File: src/rtl/moore_0101_pkg.sv
// -----------------------------------------------------------------------------
// moore_0101_pkg
//   State type and encodings for the 0-1-0-1 serial pattern detector.
//   Each state stands for the length of the pattern prefix matched so far.
//   The values are fixed at 0..4 inside a 3-bit register. Codes 5..7 are unused.
// -----------------------------------------------------------------------------
package moore_0101_pkg;

   localparam int STATE_W = 3;

   typedef enum logic [STATE_W-1:0] {
      IDLE  = 3'd0,   // nothing matched
      S0    = 3'd1,   // "0"
      S01   = 3'd2,   // "01"
      S010  = 3'd3,   // "010"
      S0101 = 3'd4    // "0101" -- pattern complete, y asserted
   } state_t;

endpackage : moore_0101_pkg

File: src/rtl/moore_0101.sv
// -----------------------------------------------------------------------------
// moore_0101
//   Moore FSM that detects the serial sequence 0-1-0-1 on x.
//   Overlapping occurrences are detected: after a match, the trailing "01" is
//   reused, so "010101" produces two detections.
//
// Ports (positional order y, x, clk, reset):
//   y     out  1  high while the FSM is in S0101 (pattern just completed)
//   x     in   1  serial data bit, sampled on the rising edge of clk
//   clk   in   1  rising-edge clock
//   reset in   1  asynchronous active-low reset (0 = reset, state -> IDLE)
// -----------------------------------------------------------------------------
module moore_0101
   import moore_0101_pkg::*;
(
   output logic y,
   input  logic x,
   input  logic clk,
   input  logic reset
);

   state_t state_reg;
   state_t state_next;

   // State register; clears asynchronously and holds IDLE while reset is low.
   always_ff @(posedge clk or negedge reset) begin
      if (!reset) begin
         state_reg <= IDLE;
      end else begin
         state_reg <= state_next;
      end
   end

   // Next-state and output logic. y is decoded from the state alone, so there
   // is no combinational path from x to y.
   always_comb begin
      state_next = IDLE;
      y          = 1'b0;
      case (state_reg)
         IDLE:    state_next = x ? IDLE  : S0;
         S0:      state_next = x ? S01   : S0;
         S01:     state_next = x ? IDLE  : S010;
         S010:    state_next = x ? S0101 : S0;
         S0101: begin
            y          = 1'b1;
            // On x=0 the "010" at the tail of the match is reused for overlap.
            state_next = x ? IDLE : S010;
         end
         // Codes 5..7 are unused. They fall back to IDLE with y low.
         default: state_next = IDLE;
      endcase
   end

endmodule : moore_0101

File: config.mk
export PLATFORM = asap7
export DESIGN_NAME = moore_0101
export DESIGN_NICKNAME = d
export VERILOG_FILES = /design/src/rtl/moore_0101_pkg.sv /design/src/rtl/moore_0101.sv
export SDC_FILE = /design/constraint.sdc
export NUM_CORES = 1
export LEC_CHECK = 0
export BUFFER_PORTS_ARGS = -buffer_cell BUFx4_ASAP7_75t_R
export CAP_MARGIN = 20
export CORE_AREA = 3 3 7.1 7.3
export CORNER = BC
export CTS_BUF_LIST = BUFx2_ASAP7_75t_R BUFx4_ASAP7_75t_R BUFx8_ASAP7_75t_R
export DETAILED_ROUTE_END_ITERATION = 8
export DIE_AREA = 0 0 10.1 10.3
export SLEW_MARGIN = 0
export SYNTH_ARGS = -nofsm -noshare
export SYNTH_HDL_FRONTEND = slang
export SYNTH_SLANG_ARGS = --single-unit
File: constraint.sdc
# times in ps, capacitances in fF
create_clock -name clk -period 268 [get_ports clk]
set_input_delay 40.2 -clock clk [delete_from_list [all_inputs] [get_ports clk]]
set_output_delay 40.2 -clock clk [all_outputs]
set_load 5 [all_outputs]
File: asap7_excerpts/config.mk
# Some lines of asap7/config.mk
# The design's config.mk overrides what is set with ?=.
export DONT_USE_CELLS          = *x1p*_ASAP7* *xp*_ASAP7*
export DONT_USE_CELLS          += SDF* ICG*
export MIN_ROUTING_LAYER       ?= M2
export MIN_CLK_ROUTING_LAYER   ?= M4
export MAX_ROUTING_LAYER       ?= M7
File: asap7_excerpts/tech.lef
# Some lines of asap7/lef/asap7_tech_1x_201209.lef
LAYER M1
  TYPE ROUTING ;
  DIRECTION VERTICAL ;
  PITCH 0.036 ;
  WIDTH 0.018 ;
END M1
LAYER M2
  TYPE ROUTING ;
  DIRECTION HORIZONTAL ;
  WIDTH 0.018 ;
  PITCH 0.045 0.036 ;
END M2
LAYER M3
  TYPE ROUTING ;
  DIRECTION VERTICAL ;
  PITCH 0.036 ;
  WIDTH 0.018 ;
END M3
LAYER M4
  TYPE ROUTING ;
  DIRECTION HORIZONTAL ;
  PITCH 0.048 ;
  WIDTH 0.024 ;
END M4
LAYER M5
  TYPE ROUTING ;
  DIRECTION VERTICAL ;
  PITCH 0.048 ;
  WIDTH 0.024 ;
END M5
LAYER M6
  TYPE ROUTING ;
  DIRECTION HORIZONTAL ;
  PITCH 0.064 ;
  WIDTH 0.032 ;
END M6
LAYER M7
  TYPE ROUTING ;
  DIRECTION VERTICAL ;
  PITCH 0.064 ;
  WIDTH 0.032 ;
  TYPE ROUTING ;
  DIRECTION VERTICAL ;
END M7
# Some lines of asap7/lef/asap7sc7p5t_28_R_1x_220121a.lef
SITE asap7sc7p5t
  CLASS CORE ;
  SIZE 0.054 BY 0.270 ;
END asap7sc7p5t
File: asap7_excerpts/setRC.tcl
# Some lines of asap7/setRC.tcl
# Resistance in kohm and capacitance in fF, per um of wire. Final timing uses extracted values instead.
set_layer_rc -layer M2 -resistance 4.62311E-02 -capacitance 1.84542E-01
set_layer_rc -layer M3 -resistance 3.63251E-02 -capacitance 1.53955E-01
set_layer_rc -layer M4 -resistance 2.03083E-02 -capacitance 1.89434E-01
set_layer_rc -layer M5 -resistance 1.93005E-02 -capacitance 1.71593E-01
set_layer_rc -layer M6 -resistance 1.18619E-02 -capacitance 1.76146E-01
set_layer_rc -layer M7 -resistance 1.25311E-02 -capacitance 1.47030E-01
set_wire_rc -signal -resistance 3.23151E-02 -capacitance 1.73323E-01
set_wire_rc -clock -resistance 5.13971E-02 -capacitance 1.44549E-01
File: asap7_excerpts/cells.lib
/* An excerpt, not the whole library; the values are those that the flow read. Cells: for some kinds
   of gate, the type with the most instances after synthesis. Some cells of the worst setup path
   after synthesis are included. Some of that path's arcs have their delay table, in full. Further
   tables are examples, with their first few index points only. Units and nominal conditions, the
   same in each file, are given once. Everything else is left out. */
/* asap7/lib/NLDM/asap7sc7p5t_INVBUF_RVT_FF_nldm_220122.lib.gz */
library (asap7sc7p5t_INVBUF_RVT_FF_nldm_211120) {
  delay_model : table_lookup;
  capacitive_load_unit (1,ff);
  leakage_power_unit : "1pW";
  time_unit : "1ps";
  voltage_unit : "1V";
  input_threshold_pct_fall : 50;
  input_threshold_pct_rise : 50;
  nom_temperature : 0;
  nom_voltage : 0.77;
  output_threshold_pct_fall : 50;
  output_threshold_pct_rise : 50;
  slew_lower_threshold_pct_fall : 10;
  slew_lower_threshold_pct_rise : 10;
  slew_upper_threshold_pct_fall : 90;
  slew_upper_threshold_pct_rise : 90;
  operating_conditions (PVT_0P77V_0C) {
    process : 1;
    temperature : 0;
    voltage : 0.77;
  }
  lu_table_template (delay_template_7x7_x1) {
    variable_1 : input_net_transition;
    variable_2 : total_output_net_capacitance;
  }
  cell (INVx2_ASAP7_75t_R) {
    area : 0.05832;
    leakage_power () {
      value : 65.2324;
    }
    pin (Y) {
      direction : output;
      function : "!A";
      timing () {
        related_pin : "A";
        timing_sense : negative_unate;
        timing_type : combinational;
        cell_rise (delay_template_7x7_x1) {
          index_1 ("5, 10, 20, 40, 80, 160, 320");
          index_2 ("1.44, 2.88, 5.76, 11.52, 23.04, 46.08, 92.16");
          values ( \
            "4.89116, 6.83512, 10.7036, 18.2808, 33.4802, 63.7118, 124.294", \
            "6.27745, 8.52927, 12.3304, 19.9639, 35.1223, 65.3697, 125.889", \
            "8.25895, 11.2629, 15.8389, 23.4689, 38.5453, 68.7406, 129.233", \
            "10.978, 14.9511, 21.1601, 30.3434, 45.7047, 75.9444, 136.188", \
            "14.7425, 20.1642, 28.4331, 40.8575, 59.4439, 89.9515, 150.031", \
            "20.3441, 27.3995, 38.5863, 55.3843, 80.322, 117.479, 178.268", \
            "28.7247, 38.2065, 52.6754, 75.2637, 109.333, 159.068, 234.122" \
          );
        }
      }
    }
    pin (A) {
      direction : input;
      capacitance : 1.32045;
    }
  }
}
/* asap7/lib/NLDM/asap7sc7p5t_SIMPLE_RVT_FF_nldm_211120.lib.gz */
library (asap7sc7p5t_SIMPLE_RVT_FF_nldm_250407) {
  power_lut_template (power_template_7x7) {
    variable_1 : input_transition_time;
    variable_2 : total_output_net_capacitance;
  }
  cell (AND4x1_ASAP7_75t_R) {
    area : 0.10206;
    cell_leakage_power : 60.849;
    leakage_power () {
      value : 60.849;
    }
    pin (Y) {
      direction : output;
      function : "(A * B * C * D)";
      internal_power () {
        related_pin : "D";
        rise_power (power_template_7x7) {
          index_1 ("5, 10, 20");
          index_2 ("0.72, 1.44");
          values ( \
            "0.358386, 0.365175", \
            "0.349175, 0.355834", \
            "0.339403, 0.345154" \
          );
        }
      }
    }
    pin (A) {
      direction : input;
      capacitance : 0.65759;
    }
    pin (B) {
      direction : input;
      capacitance : 0.613859;
    }
    pin (C) {
      direction : input;
      capacitance : 0.612111;
    }
    pin (D) {
      direction : input;
      capacitance : 0.630056;
    }
  }
  cell (OR3x2_ASAP7_75t_R) {
    area : 0.10206;
    cell_leakage_power : 115.896;
    leakage_power () {
      value : 115.896;
    }
    pin (Y) {
      direction : output;
      function : "(A) + (B) + (C)";
    }
    pin (A) {
      direction : input;
      capacitance : 0.654571;
    }
    pin (B) {
      direction : input;
      capacitance : 0.613134;
    }
    pin (C) {
      direction : input;
      capacitance : 0.643408;
    }
  }
}
/* asap7/lib/NLDM/asap7sc7p5t_SEQ_RVT_FF_nldm_220123.lib */
library (asap7sc7p5t_SEQ_RVT_FF_nldm_220123) {
  lu_table_template (delay_template_7x7) {
    variable_1 : input_net_transition;
    variable_2 : total_output_net_capacitance;
  }
  power_lut_template (passive_power_template_7x1) {
    variable_1 : input_transition_time;
  }
  cell (DFFASRHQNx1_ASAP7_75t_R) {
    area : 0.37908;
    leakage_power () {
      value : 190.671;
    }
    pin (QN) {
      direction : output;
      function : "IQN";
      timing () {
        related_pin : "CLK";
        timing_sense : non_unate;
        timing_type : rising_edge;
        cell_fall (delay_template_7x7) {
          index_1 ("5, 10, 20, 40, 80, 160, 320");
          index_2 ("0.72, 1.44, 2.88, 5.76, 11.52, 23.04, 46.08");
          values ( \
            "36.5224, 40.4407, 46.7566, 56.3899, 71.9257, 99.6584, 153.253", \
            "38.0546, 41.9779, 48.2945, 57.9249, 73.4601, 101.169, 154.744", \
            "40.8568, 44.7739, 51.0991, 60.73, 76.2625, 103.966, 157.508", \
            "45.0069, 48.9207, 55.2367, 64.8754, 80.4174, 108.155, 161.747", \
            "50.5199, 54.4289, 60.7485, 70.3828, 85.9414, 113.695, 167.257", \
            "57.7569, 61.6462, 67.9493, 77.5765, 93.1119, 120.851, 174.49", \
            "66.8251, 70.6945, 76.9778, 86.5942, 102.135, 129.85, 183.41" \
          );
        }
      }
    }
    pin (CLK) {
      direction : input;
      capacitance : 0.503152;
      internal_power () {
        when : "(!D * !RESETN * !SETN * !QN)";
        rise_power (passive_power_template_7x1) {
          index_1 ("5, 10, 20");
          values ( \
            "0.3345, 0.32966, 0.324972" \
          );
        }
      }
    }
    pin (D) {
      direction : input;
      capacitance : 0.623429;
    }
    pin (RESETN) {
      direction : input;
      capacitance : 0.802909;
    }
    pin (SETN) {
      direction : input;
      capacitance : 1.16446;
    }
    ff (IQN,IQNN) {
      clear : "!SETN";
      clocked_on : "CLK";
      next_state : "!D";
      preset : "!RESETN";
    }
  }
}
After elaboration in Yosys (flattened, before gate mapping)
Index checks and enable logic that the tools add are counted.
W data, S select, Z words.
{"block": "totals", "regBits": 3, "in_bits": 3, "output_inout_bits": 1, "wordCells": 13}
{"block": "op_classes", "n_eq_ne": 4, "muxes": 6, "n_reduce_logical": 2}
{"cell": "$pmux W3 S4", "n": 1}
{"cell": "$eq A3 B2 Y1 const B", "n": 2}
{"cell": "$mux W2", "n": 2}
{"cell": "$eq A3 B1 Y1 const B", "n": 1}
{"cell": "$eq A3 B3 Y1 const B", "n": 1}
{"cell": "$logic_not A3 Y1", "n": 1}
{"cell": "$mux W3", "n": 1}
{"cell": "$mux W1", "n": 2}
{"cell": "$reduce_or A2 Y1", "n": 1}

Logic depth before layout (Yosys ltp)
{"block": "logic_depth", "word_depth": 3, "ltp_mapped": 3, "ltp_nobuf": 3}

Least setup slack after synthesis
No wires, ideal clock.
{"block": "synth_timing", "kind": "reg-to-output", "startpoint": "register state_reg[2]", "endpoint": "output y", "arrival_time_ps": 88.8, "path_slack_ps": 139.0, "path_stages_with_launch": 3, "path_buffers": 0, "cell_sequence": "DFFASRHQNx1 INVx2 AND3x1"}
{"block": "synth_via", "elab_chain_cells": 2}
{"element": "start, declared", "line": "moore_0101.sv:22", "rtl": "state_t state_reg;"}
{"element": "start signal, assigned", "line": "moore_0101.sv:30", "rtl": "state_reg <= state_next;"}
{"element": "$eq A3 B3 Y1", "line": "moore_0101.sv:39", "rtl": "case (state_reg)"}
{"element": "$mux W1", "line": "moore_0101.sv:39"}
{"element": "end, declared", "line": "moore_0101.sv:16", "rtl": "output logic y,"}
Every way passes these cells.

Final worst setup path
Ends and elaborated chain as after synthesis.

Use of the excerpt's cells after synthesis
{"cell": "INVx2", "n": 4, "total_area_um2": 0.233}
{"cell": "DFFASRHQNx1", "n": 3, "total_area_um2": 1.137}
{"cell": "AND4x1", "n": 3, "total_area_um2": 0.306}
{"cell": "OR3x2", "n": 1, "total_area_um2": 0.102}
{"cell": "other types (5)", "n": 5, "total_area_um2": 0.423}
{"cell": "total", "n": 16, "total_area_um2": 2.202}

Worst setup path after synthesis, arc by arc
No wires, ideal clock.
{"block": "synth_path_start", "kind": "reg-to-output", "launch_clock_arrival_ps": 0.0}
{"cell": "DFFASRHQNx1", "pins": "CLK->QN", "edges": "rise->fall", "in_slew_ps": 0.0, "fanout": 5, "output_load_fF": 3.93, "cell_delay_ps": 48.7, "out_arrival_ps": 48.7}
{"cell": "INVx2", "pins": "A->Y", "edges": "fall->rise", "in_slew_ps": 31.8, "fanout": 2, "output_load_fF": 1.31, "cell_delay_ps": 9.5, "out_arrival_ps": 58.3}
{"cell": "AND3x1", "pins": "A->Y", "edges": "rise->rise", "in_slew_ps": 11.3, "fanout": 1, "output_load_fF": 5.00, "cell_delay_ps": 30.6, "out_arrival_ps": 88.8}
{"block": "synth_capture", "arrival_time_ps": 88.8, "required_time_ps": 227.8, "path_slack_ps": 139.0}

==> metrics.csv <==
metric,value,unit
run_status,finished clean,
grt_max_degree,6,
area_delta_synth_final,70.8,%
cap_viol_max_count,0,
drtPass1Iterations,1,
wl_per_cell,0.782,um
std_cell_rows,15,
cts_hold_buf,0,
drive_gt1_share,56.0,%
synth_seq_cells,3,
cts_resized,0,
leakage,1.54,nW
max_freq,5.98,GHz
fin_crit_sh,62.4,%
synth_common_cells,"INVx2, AND4x1, DFFASRHQNx1",
cts_buffers,3,
placed_cells,51,
io_pins,4,
core-area,16.4,sq um
viasPerCell,2.91,
p_per_area,13300,nW/um^2
drtIter0Drc,0,
htree_levels,1,
cts_setup_buffers,0,
cp.arrival,127,ps
setup_viol,0,
ys_top_cells_by_area,"DFFASRHQNx1, AND4x1, INVx2",
critical_path_buf_inv_count,2,
cts_tree,done,
grt_pass1_vias,161,
yosysSeqAreaShare,51.7,%
cts_root_buf,BUFx2,
clk_latency,25,ps
nFillCells,81,
slowest_stage,DFFASRHQNx1,
ys.flop_type,DFFASRHQNx1,
yosysTopAreaCell,DFFASRHQNx1,
hold_viol_final,0,
worst_pin_slew,39.0,ps
dieArea,104,sq um
crit_fanout,5,
final_nets,29,
max_stage_delay,52,ps
synth_most_common_cell,INVx2,
slew-limit-headroom,87.8,%
largest_register_ffs,3,
hold_path.class,input pin to asynchronous set/reset pin,
skew,0.889,ps
setup_tns,0,ps
finalCriticalPeriod,167,ps
syn_avg_cell_area,0.138,sq um
drc,0,
synthCells,16,
die_w,10.1,um
rsz0062_at_grt,no,
path_delay_family,flip-flops,
grt_pass1_wl,72,um
clock_sinks,3,
critical_path_class,flip-flop to output port,
insertedDiodeCount,0,
slew_viol_final,0,
fin_cells,55,
ant_nets,0,
synthArstFlopShare,100,%
gr-usage-all-layers,0.718,%
path_clk_slew,7,ps
netlist_area,2.20,sq um
yosysWarnings,1,
max-vdd-ir-drop,1.55,mV
port-buffer-count,3,
die_y,10.3,um
cp-start-kind,flip-flop,
vias,160,
hpwl,35.9,um
gr-total-overflow,0,
totalWireLength,43,um
yosysUniqueCellTypes,9,
yosysTopAreaCellShare,51.7,%
gp_congestion,0.430,
worstPathCellList,"INVx2, AND3x1, BUFx4",
crit_required,228,ps
clk_path_buf_depth,2,
end_kind,output port,
start_util,13.4,%
[final timing paths]
path	depth (start not counted)	end	from	slack [ps]
worst max-delay path	3	y	state_reg[2]$_DFF_PN0_	101
worst max register to register	3	state_reg[1]$_DFF_PN0_	state_reg[0]$_DFF_PN0_	156
min in group clk	2	state_reg[2]$_DFF_PN0_	x	34
max in group asynchronous	1	state_reg[2]$_DFF_PN0_	reset	246
worst min-delay path	1	state_reg[1]$_DFF_PN0_	reset	11
worst min register to register	1	state_reg[2]$_DFF_PN0_	state_reg[2]$_DFF_PN0_	54
[cells by family (layout without fill, tap and decap cells)]
family                 count (synthesis)  after routing  synth area share, %
AOI/OAI and AO/OA                      1              1                 3.97
DFF                                    3              3                 51.7
and+or+nand+nor                        7              7                 31.8
buffers and inverters                  4             11                 10.6
other                                  1              3                 1.99
[cells in the final DEF, fill, tap and decap left out, drive strengths merged]
cell type  netlist  routed
AO21             1       1
BUF              0       7
DFFASRHQN        3       3
INV              4       4
TIEHI            1       3
OR3              1       1
AND4             4       4
AND3             1       1
AND2             1       1
[per-stage QoR]
step | total power, mW | hold WS [ps] | area [sq um] | util, % | worst slack (ps)
floorplan | 0.0196 | 23.3 | 2.29 | - | 139
detailed placement | 0.0219 | 38.0 | 3.47 | 21.2 | 128
CTS | 0.0506 | 10.4 | 3.76 | 22.9 | 100
finish | 0.0500 | 10.9 | 3.76 | 22.9 | 101
global route | 0.0523 | 9.68 | 3.76 | 22.9 | 95.6
global placement | 0.0218 | 38.0 | 3.47 | 21.2 | 128
[power by group]
part | internal [mW] | switching (mW) | leakage [nW]
Combinational | 0.00338 | 0.00275 | 1.04
Clock | 0.0194 | 0.00886 | 0.174
Sequential | 0.0135 | 0.00207 | 0.330
Total | 0.0363 | 0.0137 | 1.54
[per-layer routing]
metal  GRT usage, %  vias to the layer above  wire, um
M2             1.17                       77        17
M6                0                        0         0
M3            0.567                        7        11
M4             1.41                        8         9
M7                0                        -         0
M5            0.684                        0         5
M1                -                       68         -
[layout make-up]
| class | count | area, sq um | area share [%] |
|---|---|---|---|
| Sequential cell | 3 | 1.14 | 30.2 |
| Tap cell | 30 | 0.875 | 23.3 |
| Multi-Input combinational cell | 8 | 0.787 | 20.9 |
| Timing Repair Buffer | 3 | 0.306 | 8.14 |
| Clock buffer | 4 | 0.292 | 7.75 |
| Inverter | 4 | 0.233 | 6.20 |
| Tie cell | 3 | 0.131 | 3.49 |
[worst register-to-register path, stage by stage (launching register included)]
cell         delay [ps]
DFFASRHQNx1          53
INVx2                11
AND4x1               22
OR3x2                13
(Power assumes the default switching activity.)
